`src/rtl/fir_scale_shifter.sv`:
```
// Two-stage pipelined power-of-two scaler for the FIR datapath: left shift with
// optional saturation, arithmetic right shift with optional round-half-up.
`timescale 1ns/1ps

module fir_scale_shifter #(
  parameter int DATA_WIDTH  = 21,
  parameter int SHIFT_WIDTH = 3,
  parameter int SAT_EN      = 1,
  parameter int CNT_WIDTH   = 16
) (
  input  logic                         clk,
  input  logic                         rst,
  input  logic                         in_vld,
  output logic                         in_rdy,
  input  logic signed [DATA_WIDTH-1:0] in_data,
  input  logic [SHIFT_WIDTH-1:0]       shift_cnt,
  input  logic                         shift_dir,
  input  logic                         round_en,
  output logic                         out_vld,
  input  logic                         out_rdy,
  output logic signed [DATA_WIDTH-1:0] out_data,
  output logic                         out_ovf,
  input  logic                         ovf_clr,
  output logic [CNT_WIDTH-1:0]         ovf_count
);

  localparam int W = DATA_WIDTH;
  localparam logic signed [W-1:0] SMAX = {1'b0, {(W-1){1'b1}}};
  localparam logic signed [W-1:0] SMIN = {1'b1, {(W-1){1'b0}}};

  // Left shift: overflow is detected by undoing the shift and comparing, which
  // is the same as requiring the sign bit and every shifted-out bit to agree.
  function automatic logic [W:0] shl_sat(input logic signed [W-1:0] d,
                                         input logic [SHIFT_WIDTH-1:0] n);
    logic signed [W-1:0] r;
    logic signed [W-1:0] back;
    logic                ovf;
    r    = d <<< n;
    back = r >>> n;
    ovf  = (back != d);
    if (ovf && (SAT_EN != 0))
      r = d[W-1] ? SMIN : SMAX;
    return {ovf, r};
  endfunction

  // Right shift with round-half-up; one guard bit keeps the rounding add exact.
  function automatic logic signed [W-1:0] shr_rnd(input logic signed [W-1:0] d,
                                                  input logic [SHIFT_WIDTH-1:0] n,
                                                  input logic rnd);
    logic signed [W:0] ext;
    logic signed [W:0] half;
    logic signed [W:0] sum;
    ext  = {d[W-1], d};
    half = '0;
    if (rnd && (n != '0))
      half = {{W{1'b0}}, 1'b1} << (n - 1'b1);
    sum = (ext + half) >>> n;
    return sum[W-1:0];
  endfunction

  logic                   adv1;
  logic                   adv2;

  logic                   vld_p1;
  logic signed [W-1:0]    data_p1;
  logic [SHIFT_WIDTH-1:0] n_p1;
  logic                   dir_p1;
  logic                   rnd_p1;

  logic signed [W-1:0]    res_p1;
  logic                   ovf_p1;
  logic [W:0]             shl_p1;

  logic                   vld_p2;
  logic signed [W-1:0]    data_p2;
  logic                   ovf_p2;
  logic [CNT_WIDTH-1:0]   cnt;

  assign adv2   = !vld_p2 || out_rdy;
  assign adv1   = !vld_p1 || adv2;
  assign in_rdy = adv1;

  // ---- S1: capture sample and its shift controls ----
  always_ff @(posedge clk or posedge rst) begin
    if (rst) begin
      vld_p1  <= 1'b0;
      data_p1 <= '0;
      n_p1    <= '0;
      dir_p1  <= 1'b0;
      rnd_p1  <= 1'b0;
    end else if (adv1) begin
      vld_p1 <= in_vld;
      if (in_vld) begin
        data_p1 <= in_data;
        n_p1    <= shift_cnt;
        dir_p1  <= shift_dir;
        rnd_p1  <= round_en;
      end
    end
  end

  always_comb begin
    shl_p1 = shl_sat(data_p1, n_p1);
    res_p1 = '0;
    ovf_p1 = 1'b0;
    if (dir_p1) begin
      res_p1 = shr_rnd(data_p1, n_p1, rnd_p1);
    end else begin
      res_p1 = shl_p1[W-1:0];
      ovf_p1 = shl_p1[W];
    end
  end

  // ---- S2: registered result drives the output port ----
  always_ff @(posedge clk or posedge rst) begin
    if (rst) begin
      vld_p2  <= 1'b0;
      data_p2 <= '0;
      ovf_p2  <= 1'b0;
    end else if (adv2) begin
      vld_p2 <= vld_p1;
      if (vld_p1) begin
        data_p2 <= res_p1;
        ovf_p2  <= ovf_p1;
      end else begin
        ovf_p2  <= 1'b0;
      end
    end
  end

  // Counts accepted overflowed outputs; clear has priority, never wraps.
  always_ff @(posedge clk or posedge rst) begin
    if (rst)
      cnt <= '0;
    else if (ovf_clr)
      cnt <= '0;
    else if (vld_p2 && out_rdy && ovf_p2 && (cnt != {CNT_WIDTH{1'b1}}))
      cnt <= cnt + 1'b1;
  end

  assign out_vld   = vld_p2;
  assign out_data  = data_p2;
  assign out_ovf   = ovf_p2;
  assign ovf_count = cnt;

endmodule

```
`config.mk`:
```
export PLATFORM = ihp-sg13g2
export DESIGN_NAME = fir_scale_shifter
export DESIGN_NICKNAME = d
export VERILOG_FILES = /design/src/rtl/fir_scale_shifter.sv
export SDC_FILE = /design/constraint.sdc
export NUM_CORES = 1
export LEC_CHECK = 0
export ABC_CLOCK_PERIOD_IN_PS = 1800
export BUFFER_PORTS_ARGS = -buffer_cell sg13g2_buf_2
export CORE_UTILIZATION = 55
export CTS_BUF_LIST = sg13g2_buf_2 sg13g2_buf_4 sg13g2_buf_8
export CTS_CLUSTER_SIZE = 8
export DETAILED_ROUTE_END_ITERATION = 6
export GPL_TIMING_DRIVEN = 0
export PLACE_DENSITY_LB_ADDON = 0.15
export SYNTH_ARGS = -nofsm -noshare
export SYNTH_HDL_FRONTEND = slang
export SYNTH_SLANG_ARGS = --single-unit
```
`constraint.sdc`:
```
create_clock -name clk -period 1.8 [get_ports clk]
set_clock_uncertainty 0.15 [all_clocks]
set_input_delay 0.36 -clock clk [delete_from_list [all_inputs] [get_ports clk]]
set_output_delay 0.36 -clock clk [all_outputs]
set_load 0.05 [all_outputs]
```
# Yosys cells after proc, flatten, opt, wreduce, memory -nomap -nowiden
# Index checks and enable logic that the tools add are counted.
op_classes:
  add_sub_neg: 3
  reduce_logical: 12
  n_mux: 9
  n_shift: 4
  eq_ne: 2
ops:
  columns: ["operator", "count"]
  rows:
  - ["two-way mux 21 bit", 3]
  - ["two-way mux 22 bit", 2]
  - ["two-way mux 16 bit", 2]
  - ["adder 21 x 22 -> 22 bit", 1]
  - ["<< shifter 1 x 3 -> 22 bit (first input constant)", 1]
  - [">>> shifter 22 x 3 -> 21 bit", 1]
  - ["inequality test 21 bit", 1]
  - ["<<< shifter 21 x 3 -> 21 bit", 1]
  - [">>> shifter 21 x 3 -> 21 bit", 1]
  - ["adder 16 x 1 -> 16 bit (second input constant)", 1]
  - ["inequality test 16 bit (second input constant)", 1]
  - ["logical AND 1 bit", 4]
  - ["AND reduction 2 bit", 2]
  - ["nonzero test 3 bit", 1]
  - ["subtractor 3 x 1 -> 3 bit (second input constant)", 1]
  - ["zero test 1 bit", 2]
  - ["logical OR 1 bit", 2]
  - ["two-way mux 1 bit", 2]
  - ["nonzero test 2 bit", 1]
totals:
  out_inout_bits: 40
  elab_cells: 39
  ff_bits: 66
  in_bits: 31

# Logic depth before layout (Yosys ltp)
# Gate-level depths: netlist of run 1.
depth:
  word_depth: 7
  mapped_depth: 14
  depth_no_buf: 9

# Worst setup path before layout of run 1
# OpenSTA, ideal clock, no wires.
synth_path:
  kind: "register -> register"
  startpoint: "register n_p1[0]"
  endpoint: "register data_p2[7] (netlist: out_data[7])"
  setup_time_ns: 0.139
  arrival_ns: 1.567
  stages_incl_launch_ff: 15
  required_time_ns: 1.511
  path_slack_ns: -0.055
  synth_period_minus_slack_ns: 1.855
  n_path_buf: 5
  cell_sequence: "dfrbpq_1 buf_4 buf_4 inv_2 nor2_1 a21oi_1 a221oi_1 nand4_1 buf_2 and2_1 buf_1 buf_2 o21ai_1 o21ai_1 a221oi_1"
synth_between:
  elab_chain_cells: 7
  elab_cells_between_ends: 13
  classes_between: "2 x add/sub; 1 x eq/ne; 4 x shift; 4 x mux; 2 x reduce/logical"
synth_rtl:
  columns: ["element", "line_no", "source"]
  rows:
  - ["from (decl)", "66", "logic [SHIFT_WIDTH-1:0] n_p1;"]
  - ["from (signal assigned)", "95", "n_p1 <= shift_cnt;"]
  - ["subtractor 3 x 1 -> 3 bit / nonzero test 3 bit (equally long branches)", "56, 55", null]
  - ["<< shifter 1 x 3 -> 22 bit / logical AND 1 bit (equally long branches)", "56, 55", null]
  - ["two-way mux 22 bit", "55", "if (rnd && (n != '0))"]
  - ["two-way mux 22 bit", "106", "if (dir_p1) begin"]
  - ["adder 21 x 22 -> 22 bit", "57", "sum = (ext + half) >>> n;"]
  - [">>> shifter 22 x 3 -> 21 bit", "57", null]
  - ["two-way mux 21 bit *", "106", null]
  - ["to (signal assigned)", "123", "data_p2 <= res_p1;"]
  - ["to (decl)", "75", "logic signed [W-1:0] data_p2;"]
# Mark *: on every way between the ends. The rest lies on a longest branch, timed or not. The select of a mux whose other input is x is not followed.
# A chain may end at the register's enable or synchronous reset.

# Final worst setup path of run 1
layout_path:
  startpoint: "register n_p1[2]"
  endpoint: "register data_p2[4] (netlist: out_data[4])"
# Same word-level chain as after synthesis.

==> metrics.md, run 1 <==
| Metric | Value |
|---|---|
| Status | `complete, but fails checks` |
| Failing checks | `max-fanout violations, negative setup slack` |
| GP Congestion | `approximately 0.53` |
| Post-synth cell types | `34` |
| Hold Fails Final Rpt | `0` |
| Critical path's slowest cell | `nor4_2` |
| Wire per inst | `29.8 um` |
| P_sw | `2100 uW` |
| Iter 0 DRT Violations | `between 900 and 1000` |
| Synth warn | `1` |
| PD cells | `approximately 480 nW/um2` |
| Clock power share | `19.0%` |
| I/O pin count | `a little over 70` |
| Worst setup EP type | `register` |
| WL Metal3 | `around 12 mm` |
| Via count | `between 6000 and 7000` |
| Pleak | `about 0.40 uW` |
| Root Buffer Master | `buf_4` |
| Area of the multi-input gates | `about 6300 um2` |
| Area grow syn2layout | `28.8%` |
| Setup-failing EPs final | `21` |
| CP Cell Sequence | `buf_8 > buf_16 > nand3b_1 > buf_1 > nor4_2 > buf_2 > nand3_1 > buf_1 > nand2_2 > xnor2_1 > nor2_1 > a221oi_1 > mux2_1 > a221oi_1` |
| Max-cap viol count | `0` |
| Sequential Power Share | `between 30% and 40%` |
| Gr ovfl total | `0` |
| Sequential element share of the synthesized area | `roughly a third` |
| Worst hold margin | `between 0.06 and 0.07 ns` |
| Routed Metal2 length | `approximately 12 mm` |
| Worst-Margin Slew | `0.391 ns` |
| Final Critical Period | `about 2.3 ns` |
| First-pass GRT wire length | `42.7 mm` |
| Core area | `between 15000 and 20000 um2` |
| Tot Pwr | `slightly above 6000 uW` |
| Vias per Instance | `about 7.1` |
| Switching Fraction | `between 30% and 40%` |
| CTS buffer count | `17` |
| Reg2Reg Setup Slack | `-0.48 ns` |
| Peak Freq | `around 440 MHz` |
| Internal | `4110 uW` |
| Gate power share | `a little over two fifths` |
| Cells after Synth | `710` |
| Fillers | `812` |
| GRT Util Overall | `around 13%` |
| Die area | `just under 30000 um2` |
| Die width | `roughly 170 um` |
| Max-fanout violation count | `1` |
| Vias in the first global route | `6387` |
| Largest stage delay, worst path | `approximately 0.21 ns` |
| DR pass1 iterations | `5` |
| Fraction of layout cells with a size suffix above 1 | `22.2%` |
| CTS Hold Bufs | `0` |
| Max-slew violation count | `0` |
| RSZ-0062 raised after global routing | `yes` |
| Remaining DRCs | `0` |
| CTS tree | `done` |
| FF+latch area | `approximately 3200 um2` |
| WS Path Type | `register to register` |
| Clock buffer depth | `2` |
| Hold Startpoint | `shift_cnt[1]` |
| Number of H-tree levels | `4` |
| Mean Syn Cell Area | `approximately 14 um2` |
| Crit path arrival time | `roughly 2.3 ns` |
| I/O Buffers | `69` |
| N_diodes | `0` |
| Layout Nets | `around 970` |
| Worst-Skew Late Latency | `0.34 ns` |
| CP Launch Type | `register` |
| Critical path's top delay family | `simple AND/OR/NAND/NOR gates` |
| Fin worst setup slack | `-0.481 ns` |
| Worst EP required | `around 1.8 ns` |
| Worst hold path type | `primary input to register` |
| RR Startpoint | `n_p1[2]$_DFFE_PP0P_` |
| Relative slew slack | `between 80% and 90%` |
| Clock slew at reported path FFs | `0.04 ns` |
| Tapcells | `0` |
| WHS Endpoint | `n_p1[1]$_DFFE_PP0P_` |
| Die Height | `roughly 170 um` |
| Largest net degree at the start of global routing | `17` |
| Drt total wl | `about 28 mm` |
| Crit path buf inv count | `5` |
| Reg-to-reg critical path endpoint | `out_data[4]$_DFFE_PP0P_` |
| # rows | `35` |
| Hpwl dp | `between 20 and 25 mm` |
| Antenna viol nets, final | `0` |
| Worst IR Drop VDD | `approximately 11 mV` |
| Number of synthesized register bits | `66` |
| Mapped cell area | `roughly 10000 um2` |
| R2r worst-path depth | `14` |
| Hold Path Stages | `2` |
| CTS sink count | `66` |
| Synthesized net count | `roughly 740` |
| Final period utilization | `127%` |
| Starting Density | `a little under three fifths` |
| Metal4 WL post-DR | `about 3.5 mm` |
| Crit Path Max Fanout | `4` |
| Initial antenna violation count | `0` |
worst register-to-register path, stage delays in order (launching register included):
cell and delay, ns:
dfrbpq_2 0.20, buf_8 0.09, buf_16 0.07, nand3b_1 0.14, buf_1 0.11, nor4_2 0.21
buf_2 0.16, nand3_1 0.21, buf_1 0.14, nand2_2 0.05, xnor2_1 0.15, nor2_1 0.08
a221oi_1 0.16, mux2_1 0.16, a221oi_1 0.07
cells by family (layout without fill, tap and decap cells):
logic type             Yosys count  count (layout)  synth area share (%)
AO/OA/AOI/OAI                  167             167                  17.4
XOR/XNOR                        33              33                  4.75
buffers and inverters           93             329                  7.29
flip-flops                      66              66                  32.1
multiplexers                    72              72                  14.5
AND/OR/NAND/NOR                279             279                  23.9
layer usage:
layer	global-route usage, %	part of all wire (%)	up-vias
Metal2	31.2	43	3045
Metal4	1.10	12	30
Metal3	20.0	43	557
Metal1	-	-	3042
Metal5	0.235	1.1	-
state kept, by name, indices dropped and copies added, names as in the netlist:
name / flops
rnd_p1: 1
out_vld: 1
dir_p1: 1
vld_p1: 1
out_ovf: 1
data_p1: 21
n_p1: 3
ovf_count: 16
out_data: 21
metrics by stage:
step | cells | worst slack (ns) | instance area [um2] | TNS, ns | util, %
2_1_floorplan | 710 | -0.0442 | 10100 | -0.124 | -
3_3_place_gp | 779 | -0.502 | 10700 | -7.41 | 60.2
3_5_place_dp | 841 | -1.15 | 11200 | -24.20 | 62.7
4_1_cts | 934 | -0.341 | 12700 | -6.02 | 71.0
5_1_grt | 946 | -0.571 | 13000 | -9.82 | 72.7
6_report | 946 | -0.481 | 13000 | -8.00 | 72.7
cell usage after synthesis, drive strengths merged:
library cell  number  area, um2
xor2              15        218
or4                1       14.5
a21oi             52        483
nand2             59        432
nand4              9       98.0
mux2              64       1160
mux4               8        305
and3               7       88.9
or2                7       63.5
nor4              16        185
and4               3       43.5
inv               19        105
or3                2       25.4
nor2b              8       72.6
xnor2             18        261
buf               74        630
nor3              26        236
nand3b             6       76.2
nor2              81        588
a22oi             21        228
o21ai             55        499
dfrbpq            66       3230
and2              13        118
a221oi            25        363
nand3             23        209
nand2b            18        163
a21o              14        178
cells in the final DEF, fill, tap and decap left out, drive strengths merged, types with 2 or more instances in the layout:
| master | instances |
|---|---|
| o21ai | 55 |
| buf | 296 |
| and4 | 3 |
| or3 | 2 |
| xor2 | 15 |
| nand2b | 18 |
| a21o | 14 |
| nand3b | 6 |
| mux2 | 64 |
| inv | 33 |
| a21oi | 52 |
| or2 | 7 |
| and2 | 13 |
| xnor2 | 18 |
| nand2 | 59 |
| mux4 | 8 |
| nor4 | 16 |
| and3 | 7 |
| nand3 | 23 |
| nor2 | 81 |
| a22oi | 21 |
| nor2b | 8 |
| a221oi | 25 |
| nor3 | 26 |
| nand4 | 9 |
| dfrbpq | 66 |
what timing repair did:
item	CTS	global route
gates resized for setup	103	33
pin swaps	49	33
setup buffers	65	17
setup endpoints to repair	25	40
endpoints found under the hold margin	0	0
final cells by class:
type,count,area share (%)
multi-input cells,551,48.6
clock buffers,17,3.02
inverters,19,0.964
repair buffers,210,16.4
flip-flops and latches,66,24.9
plain buffers,69,5.56
clock inverters,14,0.587
power by group through the flow:
stage	Sequential, uW	Clock [uW]	Combinational (uW)
floorplan	2710	0	1250
global placement	2420	0	2070
finish	2410	1180	2620
CTS	2410	1190	2450
detailed placement	2430	0	2190
global route	2440	1260	2780
worst max path at each step:
stage	slack, ns	depth (start not counted)	startpoint	to
after floorplan	-0.04	11	n_p1[2]$_DFFE_PP0P_	out_data[14]$_DFFE_PP0P_
after global placement	-0.50	10	n_p1[2]$_DFFE_PP0P_	out_data[10]$_DFFE_PP0P_
after detailed placement	-1.15	18	n_p1[0]$_DFFE_PP0P_	out_data[12]$_DFFE_PP0P_
after CTS	-0.34	14	n_p1[2]$_DFFE_PP0P_	out_data[14]$_DFFE_PP0P_
after global routing	-0.57	13	rnd_p1$_DFFE_PP0P_	out_data[3]$_DFFE_PP0P_
final	-0.48	14	n_p1[2]$_DFFE_PP0P_	out_data[4]$_DFFE_PP0P_
Power figures use the tool's default switching activity.
==> run 2: changes to the inputs <==
- CORE_UTILIZATION: 55 -> 45
==> run 2 against run 1 <==
Net effect: the flow still finishes with violations (max-fanout violations, negative setup slack); via count fell by 0.49%; critical path depth did not move; sequential power barely moved; sequential share of layout area fell by 0.75 points; core utilization fell by 12 points; register-to-register slack improved by 0.10 ns; clock-buffer cell count rose by 1; combinational power rose by 5%; hold slack improved by 0.072 ns; wire length rose by 4.2%; total power rose by 1.8%; critical endpoint is now out_data[12]$_DFFE_PP0P_; highest routed layer unchanged.
==> metrics.md, run 2 (synthesis gave the netlist of run 1 again) <==
| Metric | Value |
|---|---|
| Reg-to-reg critical path endpoint | `out_data[12]$_DFFE_PP0P_` |
| CP Launch Type | `register` |
| WS Path Type | `register to register` |
| Largest net degree at the start of global routing | `17 (unchanged)` |
| I/O Buffers | `69 (unchanged)` |
| PD cells | `473 nW/um2 (-1.3%)` |
| RSZ-0062 raised after global routing | `yes` |
| Failing checks | `max-fanout violations, negative setup slack` |
| Core area | `22000 um2 (+23%)` |
| Relative slew slack | `85.0% (+0.58 points)` |
| Final Critical Period | `2.18 ns (-0.101 ns)` |
| I/O pin count | `71 (unchanged)` |
| Layout Nets | `990 (+2.6%)` |
| Max-fanout violation count | `1 (unchanged)` |
| Die area | `34100 um2 (+17%)` |
| GP Congestion | `0.487 (-7.8%)` |
| Remaining DRCs | `0 (unchanged)` |
| Vias per Instance | `6.83 (-3.2%)` |
| Vias in the first global route | `6383 (-0.063%)` |
| Critical path origin | `n_p1[2]$_DFFE_PP0P_` |
| Max-slew violation count | `0 (unchanged)` |
| Root Buffer Master | `buf_8` |
| Gr ovfl total | `0 (unchanged)` |
| Placed Area | `11200 um2 (unchanged)` |
| Peak Freq | `459 MHz (+4.6%)` |
| Commonest non-fill, non-tap cell in the layout | `buf_1` |
| Setup TNS Final | `-6.67 ns (+1.34 ns)` |
| Metal4 WL post-DR | `2.94 mm (-16%)` |
| Worst-Margin Slew | `0.376 ns (-0.0146 ns)` |
| Die Height | `185 um (+8.4%)` |
| Pleak | `0.636 uW (+58%)` |
| N_diodes | `0 (unchanged)` |
| GRT Util Overall | `11.5% (-1.4 points)` |
| Via count | `6641 (-0.49%)` |
| # rows | `39 (+11%)` |
| Routed Metal2 length | `13.0 mm (+6.4%)` |
| Design area | `13400 um2 (+3.1%)` |
| Worst setup EP type | `register` |
| Area grow syn2layout | `32.9%` |
| Crit Path Max Fanout | `7 (+3)` |
| Worst IR Drop VDD | `20.3 mV (+90%)` |
| Hpwl dp | `21.4 mm (+4.1%)` |
| Worst EP required | `1.75 ns (-0.09 ns)` |
| Starting Density | `45.8% (-11 points)` |
| First-pass GRT wire length | `44.1 mm (+3.4%)` |
| Die width | `185 um (+8.4%)` |
| DR pass1 iterations | `5 (unchanged)` |
| Iter 0 DRT Violations | `744 (-24%)` |
| WL Metal3 | `13.2 mm (+8.8%)` |
| Antenna viol nets, final | `0 (unchanged)` |
| Setup-failing EPs final | `21 (unchanged)` |
| Hold Path Stages | `2 (unchanged)` |
| Hold Fails Final Rpt | `0 (unchanged)` |
| Final period utilization | `121% (-5.6 points)` |
| Clock buffer depth | `2 (unchanged)` |
| Number of H-tree levels | `4 (unchanged)` |
| CTS buffer count | `17 (unchanged)` |
| Initial antenna violation count | `0 (unchanged)` |
| Fin worst setup slack | `-0.380 ns (+0.101 ns)` |
| Worst-Skew Late Latency | `0.23 ns (-0.11 ns)` |
| Worst hold path type | `register to register` |
| Status | `complete, but fails checks` |
| Crit path to | `out_data[12]$_DFFE_PP0P_` |
| Most frequent cells in the layout | `146 x buf_1, 112 x buf_2, 71 x nor2_1` |
| Crit path arrival time | `2.13 ns (-0.19 ns)` |
| CTS tree | `done` |
| Wire per inst | `30.3 um (+1.4%)` |
| Fraction of layout cells with a size suffix above 1 | `23.9% (+1.7 points)` |
| Setup WS pre-CTS | `-1.21 ns (-0.0609 ns)` |
| RR Startpoint | `n_p1[2]$_DFFE_PP0P_` |
| R2r worst-path depth | `14 (unchanged)` |
| Drt total wl | `29.4 mm (+4.2%)` |
| Clock slew at reported path FFs | `0.03 ns (about the same)` |
| Reg2Reg Setup Slack | `-0.38 ns (+0.10 ns)` |
| CTS sink count | `66 (unchanged)` |
| Max-cap viol count | `0 (unchanged)` |
| Tapcells | `0 (unchanged)` |
## run 2: cell count changes in the layout (fill, tap and decap cells not counted), moves of 2 or more
cell / delta
buf_1: +14
nor2_1: -3
buf_16: +2
buf_4: +5
nand2_1: -3
nand2_2: +3
buf_8: +4
a21oi_2: +2
a21oi_1: -2
nor2_2: +3
## run 2: metrics by stage
| step | cells | power (uW) | hold slack (ns) | utilization, % |
|---|---|---|---|---|
| CTS | 950 | 6180 | 0.140 | 59.2 |
| finish | 972 | 6330 | 0.135 | 60.8 |
| detailed placement | 841 | 4630 | 0.132 | 50.8 |
| global placement | 779 | 4520 | 0.124 | 48.8 |
| global route | 972 | 6620 | 0.128 | 60.8 |
| floorplan | 710 | 3950 | 0.133 | - |
## run 2: layout make-up
class                           instances  area [um2]
Clock buffer                           18         410
Sequential cell                        66        3240
Timing Repair Buffer                  237        2490
Fill cell                            1172        8620
Clock inverter                         14        76.2
Multi-Input combinational cell        551        6340
Inverter                               19         127
Buffer                                 67         700
## run 2: how the worst min path moves through the flow
| stage | startpoint | endpoint | slack [ns] |
|---|---|---|---|
| floorplan | vld_p1$_DFFE_PP0P_ | out_vld$_DFFE_PP0P_ | 0.13 |
| global placement | out_data[20]$_DFFE_PP0P_ | out_data[20]$_DFFE_PP0P_ | 0.12 |
| detailed placement | out_data[20]$_DFFE_PP0P_ | out_data[20]$_DFFE_PP0P_ | 0.13 |
| CTS | in_vld | vld_p1$_DFFE_PP0P_ | 0.14 |
| global route | in_data[13] | data_p1[13]$_DFFE_PP0P_ | 0.13 |
| finish | out_data[20]$_DFFE_PP0P_ | out_data[20]$_DFFE_PP0P_ | 0.13 |
## run 2: critical path, cell delays in order (launching register included)
cell,delay [ns]
dfrbpq_2,0.20
buf_8,0.08
buf_16,0.07
nand3b_1,0.13
buf_2,0.12
nor4_2,0.20
nand4_1,0.13
buf_4,0.13
a21oi_2,0.14
and2_1,0.13
a221oi_1,0.09
buf_2,0.12
mux2_1,0.13
a221oi_1,0.15
o21ai_1,0.08
## run 2: routing by layer
layer   track usage [%]  vias to the layer above  part of all wire (%)
Metal5                0                        -                  0.71
Metal4             1.01                       25                    10
Metal1                -                     3097                     -
Metal3             18.6                      452                    45
Metal2             27.1                     3067                    44
## run 2: report_power, final
group	switching [uW]	internal (uW)	total (uW)
registers	99.8	2320	2420
clock network	453	720	1170
logic	1550	1190	2740
## run 2: timing repair
action | in CTS | in global routing
endpoints found under the setup margin | 25 | 35
setup buffers | 85 | 26
gates resized for setup | 124 | 36
pin swaps | 63 | 50
hold buffers | 0 | 0
==> run 3: changes to the inputs <==
- BUFFER_PORTS_ARGS: -buffer_cell sg13g2_buf_2 -> unset
- DONT_BUFFER_PORTS: unset -> 1
- HOLD_SLACK_MARGIN: unset -> 0.08
- SETUP_SLACK_MARGIN: unset -> 0.02
==> run 3 against run 2 <==
Net effect: sequential power increased by 14%; hold slack worse by 0.026 ns; the flow still finishes with violations (max-fanout violations, negative setup slack); non-clock buffer count fell by 72; wire length down 2.3%; design area fell by 4.1%; maximum frequency up 0.13%; final cell count down 7.5%; die area unchanged; global-route usage shrank 0.17 points; total power down 2.4%.
==> metrics.md, run 3 (synthesis gave the netlist of run 1 again) <==
| Metric | Value |
|---|---|
| Root Buffer Master | `buf_8` |
| Worst EP required | `1.76 ns (about the same)` |
| WS Path Type | `register to register` |
| Setup TNS Final | `-5.97 ns (+0.699 ns)` |
| Wire per inst | `32.0 um (+5.7%)` |
| Area grow syn2layout | `27.5%` |
| Clock buffer depth | `2 (unchanged)` |
| PD cells | `481 nW/um2 (+1.7%)` |
| Max-fanout violation count | `1 (unchanged)` |
| DR pass1 iterations | `5 (unchanged)` |
| Final Critical Period | `2.18 ns (-0.00278 ns)` |
| CTS tree | `done` |
| Remaining DRCs | `0 (unchanged)` |
| Core area | `22000 um2 (unchanged)` |
| Final period utilization | `121% (-0.15 points)` |
| Hold Fails Final Rpt | `0 (unchanged)` |
| Via count | `6324 (-4.8%)` |
| Hold Startpoint | `in_data[9]` |
| Failing checks | `max-fanout violations, negative setup slack` |
| RR Startpoint | `data_p1[6]$_DFFE_PP0P_` |
| CTS buffer count | `17 (unchanged)` |
| Number of H-tree levels | `4 (unchanged)` |
| First-pass GRT wire length | `43.3 mm (-1.9%)` |
| GRT Util Overall | `11.3% (-0.17 points)` |
| Placed Area | `10600 um2 (-5.6%)` |
| Die width | `185 um (unchanged)` |
| Worst setup EP type | `register` |
| Clock slew at reported path FFs | `0.04 ns (about the same)` |
| Tapcells | `0 (unchanged)` |
| Commonest non-fill, non-tap cell in the layout | `buf_1` |
| Fraction of layout cells with a size suffix above 1 | `18.9% (-5.0 points)` |
| Max-cap viol count | `0 (unchanged)` |
| Design area | `12800 um2 (-4.1%)` |
| Peak Freq | `459 MHz (+0.13%)` |
| Iter 0 DRT Violations | `681 (-8.5%)` |
| Fillers | `1195 (+2.0%)` |
| Gr ovfl total | `0 (unchanged)` |
| I/O Buffers | `0 (-100%)` |
| N_diodes | `0 (unchanged)` |
| Worst hold path type | `primary input to register` |
| Worst-Margin Slew | `0.379 ns (+0.00260 ns)` |
| Pleak | `0.662 uW (+4.1%)` |
| Initial antenna violation count | `0 (unchanged)` |
| Starting Density | `45.8% (unchanged)` |
| CP Launch Type | `register` |
| Die Height | `185 um (unchanged)` |
| Fin worst setup slack | `-0.377 ns (+0.00278 ns)` |
| Relative slew slack | `84.9% (-0.10 points)` |
| Vias per Instance | `7.03 (+3.0%)` |
| RSZ-0062 raised after global routing | `yes` |
| Vias in the first global route | `6242 (-2.2%)` |
| Most frequent cells in the layout | `141 x buf_1, 72 x nor2_1, 64 x mux2_1` |
| Layout Nets | `918 (-7.3%)` |
| Setup WS pre-CTS | `-1.20 ns (+0.0133 ns)` |
| Largest net degree at the start of global routing | `17 (unchanged)` |
| Setup-failing EPs final | `21 (unchanged)` |
| Die area | `34100 um2 (unchanged)` |
| Reg-to-reg critical path endpoint | `out_data[15]$_DFFE_PP0P_` |
| Crit Path Max Fanout | `8 (+1)` |
| Max-slew violation count | `0 (unchanged)` |
| # rows | `39 (unchanged)` |
| Hold Path Stages | `1 (-1)` |
| CTS sink count | `66 (unchanged)` |
| GP Congestion | `0.480 (-1.4%)` |
| R2r worst-path depth | `13 (-1)` |
| Worst IR Drop VDD | `11.1 mV (-46%)` |
| Antenna viol nets, final | `0 (unchanged)` |
| Worst-Skew Late Latency | `0.23 ns (about the same)` |
| Crit path arrival time | `2.14 ns (about the same)` |
| Status | `complete, but fails checks` |
| Reg2Reg Setup Slack | `-0.38 ns (about the same)` |
| WHS Endpoint | `data_p1[9]$_DFFE_PP0P_` |
| I/O pin count | `71 (unchanged)` |
| Drt total wl | `28.7 mm (-2.3%)` |
| Hpwl dp | `21.4 mm (+0.14%)` |
## run 3: layout make-up
class / instances / area [um2] / area share [%]
flip-flops and latches: 66 / 3270 / 25.4
inverters: 19 / 127 / 0.989
plain buffers: 65 / 724 / 5.64
clock inverters: 14 / 76.2 / 0.593
multi-input cells: 551 / 6360 / 49.5
clock buffers: 17 / 401 / 3.12
repair buffers: 167 / 1890 / 14.7
## run 3: critical path: stages (launching register included)
cell      delay (ns)
dfrbpq_1        0.17
buf_1           0.11
buf_2           0.16
nand2_1         0.15
or3_1           0.21
a21o_1          0.12
buf_4           0.11
a21oi_2         0.13
buf_1           0.11
xnor2_1         0.08
a22oi_1         0.18
a21oi_1         0.12
a221oi_1        0.17
nand2b_1        0.11
## run 3: routing by layer
layer | global-route usage, % | wire length, um | part of all wire [%] | up-vias
Metal5 | 0 | 105 | 0.37 | -
Metal1 | - | - | - | 2962
Metal2 | 26.6 | 12700 | 44 | 2922
Metal4 | 0.948 | 2760 | 9.6 | 20
Metal3 | 18.5 | 13200 | 46 | 420
## run 3: how the worst max path moves through the flow
stage | start | endpoint | cells past startpoint
global placement | n_p1[2]$_DFFE_PP0P_ | out_data[10]$_DFFE_PP0P_ | 10
global route | data_p1[8]$_DFFE_PP0P_ | out_data[16]$_DFFE_PP0P_ | 14
CTS | n_p1[2]$_DFFE_PP0P_ | out_data[12]$_DFFE_PP0P_ | 14
detailed placement | n_p1[1]$_DFFE_PP0P_ | out_data[5]$_DFFE_PP0P_ | 16
floorplan | n_p1[2]$_DFFE_PP0P_ | out_data[14]$_DFFE_PP0P_ | 11
finish | data_p1[6]$_DFFE_PP0P_ | out_data[15]$_DFFE_PP0P_ | 13
## run 3: timing repair
| action | CTS | global route |
|---|---|---|
| gates resized for setup | 142 | 41 |
| pin swaps | 58 | 29 |
| hold buffers | 1 | 10 |
| endpoints found under the hold margin | 1 | 10 |
| endpoints found under the setup margin | 56 | 41 |
| setup buffers | 77 | 20 |
## run 3: report_power, final
part / switching, uW / total (uW) / internal, uW
sequential: 435 / 2760 / 2320
combinational: 1160 / 2210 / 1050
clock: 492 / 1200 / 710
## run 3: through the flow
| step | util [%] | hold WS, ns | total power, uW | std cells |
|---|---|---|---|---|
| after floorplan | - | 0.133 | 3950 | 710 |
| after global placement | 45.9 | 0.150 | 4380 | 710 |
| after detailed placement | 48.0 | 0.147 | 4490 | 772 |
| after CTS | 55.8 | 0.0873 | 6020 | 873 |
| after global routing | 58.4 | 0.0895 | 6450 | 899 |
| final | 58.4 | 0.109 | 6170 | 899 |
